File: src/rtl/gsim_mem_sched_if.sv
// gsim_mem_sched_if: memory request/response bus and line-delivery handshake
// between the memory scheduler (master), the matrix memory and the
// Gauss-Seidel compute core (both seen together as the slave side).
interface gsim_mem_sched_if;
   logic         o_mem_rreq;
   logic [9:0]   o_mem_addr;
   logic         i_mem_rrdy;
   logic [255:0] i_mem_dout;
   logic         i_mem_dout_vld;
   logic         o_line_vld;
   logic [255:0] o_line_data;
   logic [4:0]   o_line_col;
   logic [3:0]   o_line_iter;
   logic [4:0]   o_line_mat;
   logic         i_line_rdy;

   modport master (
      output o_mem_rreq, o_mem_addr, o_line_vld, o_line_data,
             o_line_col, o_line_iter, o_line_mat,
      input  i_mem_rrdy, i_mem_dout, i_mem_dout_vld, i_line_rdy
   );

   modport slave (
      input  o_mem_rreq, o_mem_addr, o_line_vld, o_line_data,
             o_line_col, o_line_iter, o_line_mat,
      output i_mem_rrdy, i_mem_dout, i_mem_dout_vld, i_line_rdy
   );
endinterface

File: src/rtl/gsim_mem_sched.sv
// gsim_mem_sched: read-request scheduler and in-order response buffer for the
// Gauss-Seidel core. Walks the per-matrix line sequence (b line, then
// N_ITER sweeps of columns 0..15), paces it with credits so the response
// FIFO can never overflow, and tags every buffered line with mat/iter/col.
// Optional: define GSIM_SCHED_PERF_EN to build the request stall counter.
module gsim_mem_sched #(
   parameter int FIFO_DEPTH = 4,
   parameter int N_ITER     = 16
) (
   input  logic        i_clk,
   input  logic        i_rst,
   input  logic        i_start,
   input  logic [4:0]  i_matrix_num,
   output logic        o_busy,
   output logic        o_done,
   output logic        o_err,
   output logic [15:0] o_stall_cnt,
   gsim_mem_sched_if.master bus
);

   localparam int PW = (FIFO_DEPTH > 1) ? $clog2(FIFO_DEPTH) : 1;
   localparam int CW = PW + 1;

   typedef enum logic [1:0] {S_IDLE, S_RUN, S_DRAIN, S_DONE} state_t;

   // col 16 marks the b line of a matrix
   typedef struct packed {
      logic [4:0] mat;
      logic [3:0] iter;
      logic [4:0] col;
   } tag_t;

   localparam tag_t TAG_FIRST = '{mat: 5'd0, iter: 4'd0, col: 5'd16};

   state_t          state_q, state_d;
   logic [4:0]      num_q, num_d;
   tag_t            req_q, req_d;
   tag_t            rsp_q, rsp_d;
   logic            rreq_q, rreq_d;
   logic [9:0]      addr_q, addr_d;
   logic [CW-1:0]   outst_q, outst_d;
   logic [CW-1:0]   cnt_q, cnt_d;
   logic [PW-1:0]   wr_ptr_q, wr_ptr_d;
   logic [PW-1:0]   rd_ptr_q, rd_ptr_d;
   logic            err_q, err_d;
   logic [CW:0]     credit_used;

   logic [255:0]    data_mem [FIFO_DEPTH];
   tag_t            tag_mem  [FIFO_DEPTH];

   logic            accept, rsp_ok, pop, last_req, line_vld;
   tag_t            head_tag;

   // Next position in the b-line / column / iteration / matrix walk.
   function automatic tag_t next_tag(input tag_t t);
      tag_t n;
      n = t;
      if (t.col == 5'd16) begin
         n.col = 5'd0;
      end else if (t.col == 5'd15) begin
         n.col = 5'd0;
         if (t.iter == 4'(N_ITER - 1)) begin
            n.iter = 4'd0;
            n.mat  = t.mat + 5'd1;
            n.col  = 5'd16;
         end else begin
            n.iter = t.iter + 4'd1;
         end
      end else begin
         n.col = t.col + 5'd1;
      end
      return n;
   endfunction

   assign accept   = rreq_q && bus.i_mem_rrdy;
   assign rsp_ok   = bus.i_mem_dout_vld && (outst_q != '0);
   assign line_vld = (cnt_q != '0);
   assign pop      = line_vld && bus.i_line_rdy;
   assign last_req = (req_q.mat == num_q - 5'd1) && (req_q.iter == 4'(N_ITER - 1))
                     && (req_q.col == 5'd15);

   // Next-state logic for the FSM, request walk, credits and FIFO pointers.
   // NOTE: every _d gets its _q as a default first so no path leaves it unassigned (no latches).
   always_comb begin
      state_d  = state_q;
      num_d    = num_q;
      req_d    = req_q;
      rsp_d    = rsp_q;
      outst_d  = outst_q;
      cnt_d    = cnt_q;
      wr_ptr_d = wr_ptr_q;
      rd_ptr_d = rd_ptr_q;
      err_d    = err_q | (bus.i_mem_dout_vld && (outst_q == '0));

      if (accept) req_d = next_tag(req_q);
      if (rsp_ok) begin
         rsp_d    = next_tag(rsp_q);
         wr_ptr_d = wr_ptr_q + 1'b1;
      end
      if (pop) rd_ptr_d = rd_ptr_q + 1'b1;

      case ({accept, rsp_ok})
         2'b10:   outst_d = outst_q + 1'b1;
         2'b01:   outst_d = outst_q - 1'b1;
         default: outst_d = outst_q;
      endcase
      case ({rsp_ok, pop})
         2'b10:   cnt_d = cnt_q + 1'b1;
         2'b01:   cnt_d = cnt_q - 1'b1;
         default: cnt_d = cnt_q;
      endcase

      case (state_q)
         S_IDLE: if (i_start) begin
            num_d   = i_matrix_num;
            req_d   = TAG_FIRST;
            rsp_d   = TAG_FIRST;
            state_d = (i_matrix_num == 5'd0) ? S_DONE : S_RUN;
         end
         S_RUN:   if (accept && last_req) state_d = S_DRAIN;
         S_DRAIN: if ((outst_q == '0) && (cnt_q == '0)) state_d = S_DONE;
         S_DONE:  if (!i_start) state_d = S_IDLE;
         default: state_d = S_IDLE;
      endcase

      // Credits are judged on next-cycle counts so an issued request always has a FIFO slot.
      credit_used = {1'b0, outst_d} + {1'b0, cnt_d};
      rreq_d      = (state_d == S_RUN) && (credit_used < (CW + 1)'(FIFO_DEPTH));
      addr_d      = 10'(req_d.mat) * 10'd17 + 10'(req_d.col);
   end

`ifdef GSIM_SCHED_PERF_EN
   logic [15:0] stall_q, stall_d;

   // Count RUN cycles that do not retire a request (rrdy low or no credit).
   always_comb begin
      stall_d = stall_q;
      if ((state_q == S_IDLE) && (state_d == S_RUN)) stall_d = '0;
      else if ((state_q == S_RUN) && !accept && (stall_q != 16'hFFFF)) stall_d = stall_q + 16'd1;
   end

   assign o_stall_cnt = stall_q;
`else
   assign o_stall_cnt = '0;
`endif

   // Control registers: FSM state, request/response walks, credits, pointers.
   // NOTE: sequential state uses <= so every flop samples the pre-edge values of the others.
   always_ff @(posedge i_clk or posedge i_rst) begin
      if (i_rst) begin
         state_q  <= S_IDLE;
         num_q    <= '0;
         req_q    <= '0;
         rsp_q    <= '0;
         rreq_q   <= 1'b0;
         addr_q   <= '0;
         outst_q  <= '0;
         cnt_q    <= '0;
         wr_ptr_q <= '0;
         rd_ptr_q <= '0;
         err_q    <= 1'b0;
`ifdef GSIM_SCHED_PERF_EN
         stall_q  <= '0;
`endif
      end else begin
         state_q  <= state_d;
         num_q    <= num_d;
         req_q    <= req_d;
         rsp_q    <= rsp_d;
         rreq_q   <= rreq_d;
         addr_q   <= addr_d;
         outst_q  <= outst_d;
         cnt_q    <= cnt_d;
         wr_ptr_q <= wr_ptr_d;
         rd_ptr_q <= rd_ptr_d;
         err_q    <= err_d;
`ifdef GSIM_SCHED_PERF_EN
         stall_q  <= stall_d;
`endif
      end
   end

   // Response FIFO storage: write the returned line and its tags at the tail.
   // NOTE: storage is not reset; an empty count masks stale entries from the outputs.
   always_ff @(posedge i_clk) begin
      if (rsp_ok) begin
         data_mem[wr_ptr_q] <= bus.i_mem_dout;
         tag_mem[wr_ptr_q]  <= rsp_q;
      end
   end

   assign head_tag        = tag_mem[rd_ptr_q];
   assign bus.o_mem_rreq  = rreq_q;
   assign bus.o_mem_addr  = addr_q;
   assign bus.o_line_vld  = line_vld;
   assign bus.o_line_data = line_vld ? data_mem[rd_ptr_q] : '0;
   assign bus.o_line_col  = line_vld ? head_tag.col  : '0;
   assign bus.o_line_iter = line_vld ? head_tag.iter : '0;
   assign bus.o_line_mat  = line_vld ? head_tag.mat  : '0;
   assign o_busy          = (state_q == S_RUN) || (state_q == S_DRAIN);
   assign o_done          = (state_q == S_DONE);
   assign o_err           = err_q;

endmodule

File: src/flat_wrapper.sv
// flat-port wrapper written by rule: the top's interface ports become plain ports
module gsim_mem_sched_flat 
#(
   parameter int FIFO_DEPTH = 4,
   parameter int N_ITER     = 16
)
  (i_clk, i_rst, i_start, i_matrix_num, o_busy, o_done, o_err, o_stall_cnt, bus_o_mem_rreq, bus_o_mem_addr, bus_o_line_vld, bus_o_line_data, bus_o_line_col, bus_o_line_iter, bus_o_line_mat, bus_i_mem_rrdy, bus_i_mem_dout, bus_i_mem_dout_vld, bus_i_line_rdy);
  gsim_mem_sched_if bus_i ();
  input  logic i_clk;
  input  logic i_rst;
  input  logic i_start;
  input  logic [4:0] i_matrix_num;
  output logic o_busy;
  output logic o_done;
  output logic o_err;
  output logic [15:0] o_stall_cnt;
  output wire logic [$bits(bus_i.o_mem_rreq)-1:0] bus_o_mem_rreq;
  output wire logic [$bits(bus_i.o_mem_addr)-1:0] bus_o_mem_addr;
  output wire logic [$bits(bus_i.o_line_vld)-1:0] bus_o_line_vld;
  output wire logic [$bits(bus_i.o_line_data)-1:0] bus_o_line_data;
  output wire logic [$bits(bus_i.o_line_col)-1:0] bus_o_line_col;
  output wire logic [$bits(bus_i.o_line_iter)-1:0] bus_o_line_iter;
  output wire logic [$bits(bus_i.o_line_mat)-1:0] bus_o_line_mat;
  input wire logic [$bits(bus_i.i_mem_rrdy)-1:0] bus_i_mem_rrdy;
  input wire logic [$bits(bus_i.i_mem_dout)-1:0] bus_i_mem_dout;
  input wire logic [$bits(bus_i.i_mem_dout_vld)-1:0] bus_i_mem_dout_vld;
  input wire logic [$bits(bus_i.i_line_rdy)-1:0] bus_i_line_rdy;
  assign bus_o_mem_rreq = bus_i.o_mem_rreq;
  assign bus_o_mem_addr = bus_i.o_mem_addr;
  assign bus_o_line_vld = bus_i.o_line_vld;
  assign bus_o_line_data = bus_i.o_line_data;
  assign bus_o_line_col = bus_i.o_line_col;
  assign bus_o_line_iter = bus_i.o_line_iter;
  assign bus_o_line_mat = bus_i.o_line_mat;
  assign bus_i.i_mem_rrdy = bus_i_mem_rrdy;
  assign bus_i.i_mem_dout = bus_i_mem_dout;
  assign bus_i.i_mem_dout_vld = bus_i_mem_dout_vld;
  assign bus_i.i_line_rdy = bus_i_line_rdy;
  gsim_mem_sched #(.FIFO_DEPTH(FIFO_DEPTH), .N_ITER(N_ITER)) u_core (.i_clk(i_clk), .i_rst(i_rst), .i_start(i_start), .i_matrix_num(i_matrix_num), .o_busy(o_busy), .o_done(o_done), .o_err(o_err), .o_stall_cnt(o_stall_cnt), .bus(bus_i));
endmodule
File: config.mk
export PLATFORM = ihp-sg13g2
export DESIGN_NAME = gsim_mem_sched_flat
export DESIGN_NICKNAME = d
export VERILOG_FILES = /design/src/rtl/gsim_mem_sched_if.sv /design/src/rtl/gsim_mem_sched.sv /design/src/flat_wrapper.sv
export SDC_FILE = /design/constraint.sdc
export NUM_CORES = 1
export LEC_CHECK = 0
export BUFFER_PORTS_ARGS = -buffer_cell sg13g2_buf_4
export CELL_PAD_IN_SITES_DETAIL_PLACEMENT = 1
export CELL_PAD_IN_SITES_GLOBAL_PLACEMENT = 1
export CORE_AREA = 24 24 432 537
export DETAILED_ROUTE_END_ITERATION = 8
export DIE_AREA = 0 0 456 561
export PLACE_DENSITY = 0.8
export SYNTH_ARGS = -nofsm -noshare
export SYNTH_HDL_FRONTEND = slang
export SYNTH_SLANG_ARGS = --single-unit
File: constraint.sdc
create_clock -name i_clk -period 6.5 [get_ports i_clk]
set_input_delay 1.625 -clock i_clk [delete_from_list [all_inputs] [get_ports i_clk]]
set_output_delay 1.625 -clock i_clk [all_outputs]
set_load 0.02 [all_outputs]
==> results of run 1 <==
==> power groups by stage <==
stage	Sequential [mW]	Clock [mW]	Combinational, mW
finish	15.4	6.89	11.3
global route	15.6	7.22	12.1
CTS	15.4	6.95	11.5
detailed placement	15.5	0	11.4
global placement	15.4	0	11.2
floorplan	14.9	0	7.53
==> logic make-up (layout without fill, tap and decap cells) <==
family                 Yosys count  after routing  share of synthesized area, %
multiplexers                  1353           1353                          32.2
flip-flops                    1137           1137                          59.8
AND/OR/NAND/NOR                427            427                          4.20
buffers and inverters          311           1113                          2.54
AO/OA/AOI/OAI                   49             49                         0.536
XOR/XNOR                        45             45                         0.702
other                            2           1096                        0.0156
==> layout make-up <==
type	count	area (um2)	area share (%)
flip-flops and latches	1137	55700	46.9
multi-input cells	1874	35000	29.5
repair buffers	890	10500	8.84
clock buffers	208	9430	7.95
tie cells	1096	7950	6.70
inverters	14	78.0	0.0658
clock inverters	1	5.44	0.00459
==> placed cells by master (no fill, tap or decap) <==
cell,synthesis,layout
nor4_1,9,9
nand3_1,15,15
a221oi_1,6,6
or3_1,3,3
buf_16,0,208
a21oi_1,9,9
buf_4,8,552
xnor2_1,27,27
buf_2,11,10
nor2b_1,8,8
nor3_2,3,3
a22oi_1,2,2
nand3b_1,4,4
and2_1,284,284
nor4_2,2,2
and3_1,3,3
tielo,1,16
dfrbpq_1,1137,1137
nand2_1,31,31
o21ai_1,27,27
inv_2,1,1
tiehi,1,1080
xor2_1,18,18
or4_1,2,2
nor3_1,8,8
nand4_1,10,10
and4_1,4,4
inv_1,13,14
mux4_1,270,270
or2_1,3,3
nand2b_1,6,6
a21o_1,5,5
nor2_1,32,32
buf_1,275,328
mux2_1,1083,1083
==> worst max-delay path: stages, from the launching register on <==
cell and delay, ns:
dfrbpq_1 0.38, buf_1 0.29, buf_1 0.30, buf_1 0.39
buf_1 0.42, mux4_1 0.33, and2_1 0.10, buf_4 0.09
==> path summary, 6_finish.rpt <==
check	start	slack [ns]	endpoint
min in group asynchronous	i_rst	1.53	u_core.rsp_q[1]$_DFF_PP0_
max reg2reg	u_core.outst_q[0]$_DFF_PP0_	3.73	u_core.data_mem[0][15]$_DFFE_PP_
max in group asynchronous	i_rst	3.97	u_core.req_q[10]$_DFF_PP0_
min reg2reg	u_core.tag_mem[3][3]$_DFFE_PP_	0.28	u_core.tag_mem[3][3]$_DFFE_PP_
min	u_core.tag_mem[3][3]$_DFFE_PP_	0.28	u_core.tag_mem[3][3]$_DFFE_PP_
max	u_core.rd_ptr_q[0]$_DFFE_PP0P_	2.14	bus_o_line_data[168]
==> routing by layer <==
layer   vias up  wire (um)  GRT usage [%]
Metal1    16000          -              -
Metal2    14100     108000           24.1
Metal3      144      87600           15.8
Metal4        0        803              0
Metal5        -          0              0
==> registers in the layout, summed over array words and instances, names as in the netlist, 2 cells and up <==
name                   flops
u_core.cnt_q               3
u_core.state_q             2
u_core.outst_q             3
u_core.wr_ptr_q            2
u_core.rd_ptr_q            2
u_core.tag_mem            56
u_core.num_q               5
u_core.bus.o_mem_addr     10
u_core.data_mem         1024
u_core.req_q              14
u_core.rsp_q              14
==> stage by stage <==
step	total power, mW	util (%)
2_1_floorplan	22.4	-
3_3_place_gp	26.6	52.5
3_5_place_dp	26.8	52.5
4_1_cts	33.8	57.0
5_1_grt	35.0	57.0
6_report	33.5	57.0
==> run_results.csv, run 1 <==
group,metric,value,unit
sta,setup_viol,0,
logic_synthesis,synth_seq_area_share,59.8,%
clock_tree,cts-hold-fix-buffers,0,
sta,hold_ws,0.281,ns
sta,rsz0062_at_grt,"no",
finish,fillers,11600,
setup_path,reg2reg_depth,8,
pwr,p_comb_share,33.6,%
sta,max_freq,0.230,GHz
die,die_x,456,um
clock_tree,cts-root-buf,"buf_16",
clock_tree,ctsHtreeMaxLevel,5,
pwr,internal_power,25.3,mW
clock_tree,cts_buffer_depth,4,
global_routing,grt_usage,9.77,%
pwr,switching_share,24.5,%
placement,portBuffers,551,
die,fp-row-count,135,
routing,drt_wl_total,196,mm
logic_synthesis,synth.cell_area,93100,um2
pwr,p_clk_share,20.5,%
placement,place_congestion,0.577,
min_path,hold_path_class,"reg -> reg",
pwr,seqPwrFrac,45.8,%
routing,vias,30200,
placement,placed_cells,5011,
routing,drc,0,
logic_synthesis,synth_common_cells,"dfrbpq_1 (1,137), mux2_1 (1,083), and2_1 (284)",
finish,antenna_cells,0,
placement,hpwl,152,mm
die,core_area,208000,um2
clock_tree,clock_latency,0.42,ns
finish,finalInstanceArea,119000,um2
clock_tree,clkTransAtPathRegs,0.03,ns
sta,tightest_slew,0.894,ns
die,initial_utilization,44.7,%
sta,setup_tns,0,ns
logic_synthesis,synth_ff_type,"dfrbpq_1",
setup_path,critPathCaptureType,"primary output",
clock_tree,cts_tree,"done",
logic_synthesis,synth_most_common_cell,"dfrbpq_1",
sta,finalCritPeriodShare,67.0,%
finish,layout.cells.non_filler,5220,
sta,period_needed,4.36,ns
routing,drtIter0Drc,1070,
logic_synthesis,synth_cells,3324,
logic_synthesis,synth_area_per_cell,28.0,um2
setup_path,worstSetupStartpointType,"register",
sta,drv_fanout,1,
die,ios,568,
min_path,min_path_cells,2,
die,die_y,561,um
global_routing,grt_pass1_vias,35000,
sta,fin_ws,2.14,ns
logic_synthesis,yosys.area.top_type,"dfrbpq_1",
pwr,leakagePower,6150,nW
clock_tree,cts_post_setup_buffers_inserted,0,
global_routing,grt_pass1_wl,289,mm
routing,routed_via_density,5.79,
logic_synthesis,yosys_warnings,1,
global_routing,grt_max_degree,17,
die,die_area,256000,um2
clock_tree,cts-resized-gates,0,
routing,wl_per_cell,37.6,um
logic_synthesis,synth_seq_cells,1137,
routing,drtAntennaViolNets,0,
global_routing,gr-total-overflow,0,
outcome,failed_checks,"fanout limit",
sta,fin_skew,0.0104,ns
sta,maxSlewHeadroom,64.3,%
setup_path,critPathKind,"reg -> out",
pwr,ir_drop,5640,uV
setup_path,path_max_fanout,8,
placement,place_ws,2.42,ns
finish,drive_gt1_share,14.9,%
finish,nNetsFinal,5472,
logic_synthesis,ys_types,35,
outcome,status,"finished, violations left",
logic_synthesis,netlist_top_cells_area,"dfrbpq_1 (60%), mux2_1 (21%), mux4_1 (11%), and2_1 (2.8%), buf_1 (2.1%)",
global_routing,antenna_found_initial,0,
setup_path,required,4.88,ns
logic_synthesis,yosysTopAreaCellShare,59.8,%
routing,firstDrtPassIters,5,
pwr,p_per_area,283,nW/um2
sta,finalMaxSlewViolations,0,
setup_path,worstPathArrival,2.73,ns
die,nWellTaps,0,
sta,hold_viol_final,0,
clock_tree,cts_sinks,1137,
placement,dpl_cell_area,109000,um2
run,drv_cap,0,
pwr,p_sw,8.23,mW
clock_tree,cts-buffers-inserted,192,
finish,areaGrowthSynthToFinish,27.5,%
(Power assumes the default switching activity.)
==> run 2, diff against run 1 <==
- clock period: 6.5 -> 4.1 ns (I/O delays scaled with it)
==> run 2 against run 1 <==
Effect of this change:
- the flow still finishes with violations (fanout limit)
- critical path depth decreased by 1
- sequential power is 58% higher
- worst hold slack better by 0.0028 ns
- combinational power is 59% higher
- global-route usage about the same
- non-clock buffer count rose by 26
- sequential cell count unchanged
- core utilization is 0.19 points higher
- sequential share of layout area shrank 0.16 points
- wire length decreased by 0.27%
==> run_results.csv, run 2 (synthesis gave the netlist of run 1 again) <==
group,metric,value,unit
sta,period_needed,3.22,ns
finish,fillers,11500,
setup_path,slowest_stage,"buf_1",
finish,layout_common_cells,"dfrbpq_1 (1,137), mux2_1 (1,083), tiehi (1,080)",
finish,top_register,"u_core.data_mem",
min_path,hold_end,"u_core.tag_mem[3][9]$_DFFE_PP_",
die,core_area,208000,um2
routing,vias,30500,
sta,setup_tns,0,ns
finish,antenna_cells,0,
clock_tree,cts-root-buf,"buf_16",
setup_path,r2r_end,"u_core.data_mem[2][254]$_DFFE_PP_",
routing,routed_via_density,5.82,
setup_path,crit_family,"buffers and inverters",
routing,wl_metal2,107,mm
die,die_x,456,um
clock_tree,cts_sinks,1137,
clock_tree,cts-resized-gates,0,
die,die_y,561,um
die,fp-row-count,135,
sta,finalCritPeriodShare,78.6,%
routing,drtAntennaViolNets,0,
sta,fin_skew,0.0129,ns
finish,areaGrowthSynthToFinish,27.9,%
sta,rsz0062_at_grt,"no",
setup_path,worstPathCellList,"buf_4 -> buf_2 -> buf_1 -> mux4_1 -> and2_1 -> buf_4",
run,drv_cap,0,
finish,ff_latch_area,55700,um2
routing,drc,0,
die,initial_utilization,44.7,%
sta,hold_viol_final,0,
setup_path,cp_num_buf_inv,4,
setup_path,critPathKind,"reg -> out",
finish,largestRegisters,"u_core.data_mem (1024), u_core.tag_mem (56)",
routing,wl_per_cell,37.3,um
placement,place_congestion,0.575,
routing,drt_wl_total,196,mm
setup_path,cpMostUsedCell,"buf_4",
clock_tree,cts_post_setup_buffers_inserted,0,
setup_path,worstSetupStartpointType,"register",
setup_path,rrSetupSlack,1.70,ns
pwr,leakagePower,6150,nW
setup_path,worstPathArrival,2.20,ns
sta,setup_viol,0,
clock_tree,cts_buffer_depth,4,
routing,wl_metal3,87.3,mm
pwr,p_per_area,447,nW/um2
setup_path,reg2reg_depth,8,
global_routing,gr-total-overflow,0,
die,nWellTaps,0,
routing,wl_metal4,1.05,mm
clock_tree,cts-hold-fix-buffers,0,
outcome,status,"finished, violations left",
setup_path,path_max_fanout,8,
finish,largest_reg_flops,1024,
clock_tree,ctsHtreeMaxLevel,5,
pwr,ir_drop,15900,uV
finish,multi_input_area,35000,um2
sta,max_freq,0.310,GHz
min_path,hp-start,"u_core.tag_mem[3][9]$_DFFE_PP_",
clock_tree,clkTransAtPathRegs,0.03,ns
finish,finalInstanceArea,119000,um2
die,ios,568,
finish,nNetsFinal,5498,
global_routing,grt_pass1_vias,35300,
setup_path,required,3.07,ns
min_path,min_path_cells,2,
routing,firstDrtPassIters,4,
placement,dpl_cell_area,110000,um2
finish,final_common_cell,"dfrbpq_1",
die,die_area,256000,um2
setup_path,critPathCaptureType,"primary output",
sta,maxSlewHeadroom,72.7,%
sta,finalMaxSlewViolations,0,
global_routing,grt_usage,9.77,%
setup_path,r2r_start,"u_core.outst_q[0]$_DFF_PP0_",
global_routing,grt_pass1_wl,288,mm
clock_tree,clock_latency,0.43,ns
setup_path,max_stage_delay,0.40,ns
min_path,hold_path_class,"reg -> reg",
finish,drive_gt1_share,15.6,%
sta,tightest_slew,0.686,ns
clock_tree,cts-buffers-inserted,192,
global_routing,antenna_found_initial,0,
clock_tree,cts_tree,"done",
placement,hpwl,150,mm
placement,portBuffers,551,
outcome,failed_checks,"fanout limit",
sta,drv_fanout,1,
routing,drtIter0Drc,1177,
global_routing,grt_max_degree,17,
-- run 2: cell types whose count changed in the layout (fill, tap and decap cells not counted), sizes merged --
cell / before / now
buf: 1098 / 1124
-- run 2: worst max-delay path by stage --
stage / start / endpoint / slack, ns / depth (start not counted)
after global placement: bus_i_mem_rrdy / u_core.bus.o_mem_addr[8]$_DFF_PP0_ / 0.96 / 11
after CTS: u_core.rd_ptr_q[0]$_DFFE_PP0P_ / bus_o_line_data[194] / 0.72 / 6
after floorplan: bus_i_mem_rrdy / u_core.bus.o_mem_addr[8]$_DFF_PP0_ / 1.40 / 12
after detailed placement: bus_i_mem_dout_vld / u_core.data_mem[2][105]$_DFFE_PP_ / 0.93 / 7
final: u_core.rd_ptr_q[0]$_DFFE_PP0P_ / bus_o_line_data[205] / 0.88 / 6
after global routing: u_core.cnt_q[0]$_DFF_PP0_ / bus_o_line_data[96] / 0.57 / 8
-- run 2: layout make-up --
type                            count  area share, %
Clock inverter                      1        0.00457
Inverter                           14         0.0655
Multi-Input combinational cell   1874           29.4
Clock buffer                      208           7.92
Timing Repair Buffer              916           9.14
Tie cell                         1096           6.68
Sequential cell                  1137           46.8
-- run 2: layer usage --
layer   GRT usage (%)  share of wire [%]  vias up
Metal3           15.7                 45      171
Metal2           24.1                 55    14300
Metal1              -                  -    16000
Metal4        0.00489               0.54        0
Metal5              0                  0        -
-- run 2: power breakdown --
group	switching, mW	internal, mW	total (mW)
Clock	3.51	7.38	10.9
Sequential	1.95	22.4	24.4
Combinational	7.55	10.4	18.0
-- run 2: through the flow --
stage | setup slack [ns] | power (mW) | hold WS, ns | utilization [%] | cells
floorplan | 1.40 | 35.5 | 0.262 | - | 4418
global placement | 0.956 | 42.2 | 0.271 | 52.6 | 5037
detailed placement | 0.935 | 42.6 | 0.280 | 52.6 | 5037
CTS | 0.715 | 53.7 | 0.287 | 57.2 | 5246
global route | 0.574 | 55.5 | 0.302 | 57.2 | 5246
finish | 0.878 | 53.2 | 0.284 | 57.2 | 5246
-- run 2: worst min-delay path, stage by stage (launching register included) --
cell	delay (ns)
dfrbpq_1	0.17
nand2_1	0.04
o21ai_1	0.04
==> run 3, diff against run 2 <==
- PLACE_DENSITY: 0.8 -> 0.83
- clock period: 4.1 -> 2.79 ns (I/O delays scaled with it)
==> run 3 against run 2 <==
Effect of this change:
- critical path depth unchanged
- critical path type unchanged
- wire length increased by 1.4%
- register-to-register slack got worse by 1.2 ns
- worst setup slack got worse by 0.62 ns
- first-iteration DRC count decreased by 11%
- power increased by 47%
- non-clock buffer count increased by 33
- the flow still finishes with violations (fanout limit)
- highest routed layer unchanged
==> run_results.csv, run 3 (synthesis gave the netlist of run 1 again) <==
group,metric,value,unit
outcome,status,"finished, violations left",
outcome,failed_checks,"fanout limit",
clock_tree,cts_tree,"done",
clock_tree,cts-hold-fix-buffers,0,
finish,layout.cells.non_filler,5279,
global_routing,grt_usage,9.91,%
finish,fillers,11600,
min_path,hold_path_class,"reg -> reg",
die,die_y,561,um
die,fp-row-count,135,
finish,nNetsFinal,5531,
sta,drv_fanout,1,
sta,hold_ws,0.282,ns
routing,drt_wl_total,198,mm
routing,wl_metal4,1.61,mm
finish,largestRegisters,"u_core.data_mem (1024), u_core.tag_mem (56)",
pwr,ir_drop,18100,uV
clock_tree,cts_sinks,1137,
setup_path,path_max_fanout,7,
sta,finalMaxSlewViolations,0,
run,drv_cap,0,
setup_path,required,2.09,ns
pwr,finalPower,78.5,mW
routing,drtIter0Drc,1048,
clock_tree,cts-root-buf,"buf_16",
finish,final_util,57.4,%
sta,max_freq,0.395,GHz
sta,maxSlewHeadroom,82.2,%
sta,period_needed,2.53,ns
sta,setup_viol,0,
setup_path,worstPathCellList,"buf_2 -> buf_1 -> buf_2 -> mux4_1 -> and2_1 -> buf_4",
routing,drc,0,
global_routing,gr-total-overflow,0,
clock_tree,cts-buffers-inserted,192,
global_routing,grt_max_degree,17,
routing,wl_per_cell,37.6,um
die,initial_utilization,44.7,%
finish,layout_common_cells,"dfrbpq_1 (1,135), mux2_1 (1,083), tiehi (1,080)",
finish,areaGrowthSynthToFinish,28.4,%
clock_tree,clkTransAtPathRegs,0.02,ns
clock_tree,ctsHtreeMaxLevel,5,
placement,placed_cells,5070,
die,core_area,208000,um2
setup_path,slowest_stage,"mux4_1",
die,nWellTaps,0,
setup_path,worstPathArrival,1.84,ns
sta,fin_skew,0.0144,ns
routing,routed_via_density,5.89,
routing,firstDrtPassIters,5,
sta,tightest_slew,0.447,ns
pwr,switching_share,24.5,%
global_routing,grt_pass1_wl,293,mm
pwr,internal_power,59.2,mW
die,ios,568,
sta,finalCritPeriodShare,90.8,%
sta,rsz0062_at_grt,"no",
clock_tree,cts_post_setup_buffers_inserted,0,
pwr,p_per_area,657,nW/um2
setup_path,critPathKind,"reg -> out",
sta,setup_tns,0,ns
placement,place_congestion,0.570,
die,die_x,456,um
die,die_area,256000,um2
setup_path,worstSetupStartpointType,"register",
sta,hold_viol_final,0,
pwr,leakagePower,6090,nW
setup_path,max_stage_delay,0.35,ns
global_routing,grt_pass1_vias,35500,
pwr,p_comb_share,34.0,%
pwr,p_clk_share,20.3,%
pwr,seqPwrFrac,45.6,%
routing,vias,31100,
finish,top_register,"u_core.data_mem",
finish,antenna_cells,0,
global_routing,antenna_found_initial,1,
setup_path,cpMostUsedCell,"buf_2",
finish,drive_gt1_share,16.3,%
routing,routed.top_layer,"Metal4",
finish,final_common_cell,"dfrbpq_1",
setup_path,critPathCaptureType,"primary output",
routing,wl_metal2,110,mm
routing,drtAntennaViolNets,0,
clock_tree,cts_buffer_depth,4,
placement,portBuffers,551,
pwr,p_sw,19.3,mW
finish,largest_reg_flops,1024,
routing,wl_metal3,87.2,mm
clock_tree,clock_latency,0.43,ns
placement,hpwl,152,mm
==> run 3: changes by cell type in the layout (fill, tap and decap cells not counted) <==
cell,delta
buf_1,-11
buf_2,+31
buf_4,+9
buf_8,+4
dfrbpq_1,-2
dfrbpq_2,+2
==> run 3: power groups by stage <==
stage / clock network, mW / registers (mW) / logic [mW]
global route: 16.7 / 36.4 / 28.6
global placement: 0 / 35.6 / 26.5
CTS: 16.1 / 35.9 / 27.2
finish: 16.0 / 35.8 / 26.7
floorplan: 0 / 34.7 / 17.5
detailed placement: 0 / 36.0 / 26.8
==> run 3: area by class of cell <==
type / count / area, um2 / area share [%]
Sequential cell: 1137 / 55700 / 46.6
Multi-Input combinational cell: 1874 / 35000 / 29.3
Timing Repair Buffer: 949 / 11300 / 9.46
Clock buffer: 208 / 9430 / 7.90
Tie cell: 1096 / 7950 / 6.66
Inverter: 14 / 78.0 / 0.0653
Clock inverter: 1 / 5.44 / 0.00456
==> run 3: worst paths after layout <==
| path | startpoint | to | slack (ns) | depth (start not counted) |
|---|---|---|---|---|
| min | u_core.tag_mem[1][9]$_DFFE_PP_ | u_core.tag_mem[1][9]$_DFFE_PP_ | 0.28 | 2 |
| max | u_core.rd_ptr_q[0]$_DFFE_PP0P_ | bus_o_line_data[46] | 0.26 | 6 |
| min in group asynchronous | i_rst | u_core.num_q[4]$_DFFE_PP0P_ | 0.59 | 2 |
| min reg2reg | u_core.tag_mem[1][9]$_DFFE_PP_ | u_core.tag_mem[1][9]$_DFFE_PP_ | 0.28 | 2 |
| max in group asynchronous | i_rst | u_core.rsp_q[9]$_DFF_PP0_ | 1.64 | 4 |
| max reg2reg | u_core.req_q[5]$_DFF_PP0_ | u_core.bus.o_mem_addr[8]$_DFF_PP0_ | 0.51 | 9 |
==> run 3: repair_timing <==
action | in CTS | in global routing
gates resized for setup | 3 | 5
endpoints found under the setup margin | 5 | 65
cloned | 0 | 0
==> run 3: critical path: cells and delay by family, from the launching register on <==
family	cells	cell delay, ns
flip-flops	1	0.26
buffers and inverters	4	0.69
AND/OR/NAND/NOR	1	0.11
multiplexers	1	0.35
==> run 3: routing by layer <==
layer	vias to the layer above	GRT usage, %
Metal1	16100	-
Metal2	14800	24.7
Metal3	190	15.7
Metal4	0	0.0994
Metal5	-	0
==> run 3: stage by stage <==
| stage | cell area [um2] | setup slack, ns |
|---|---|---|
| 2_1_floorplan | 101000 | 0.418 |
| 3_3_place_gp | 110000 | 0.176 |
| 3_5_place_dp | 110000 | 0.158 |
| 4_1_cts | 119000 | 0.0183 |
| 5_1_grt | 119000 | 0.0613 |
| 6_report | 119000 | 0.257 |
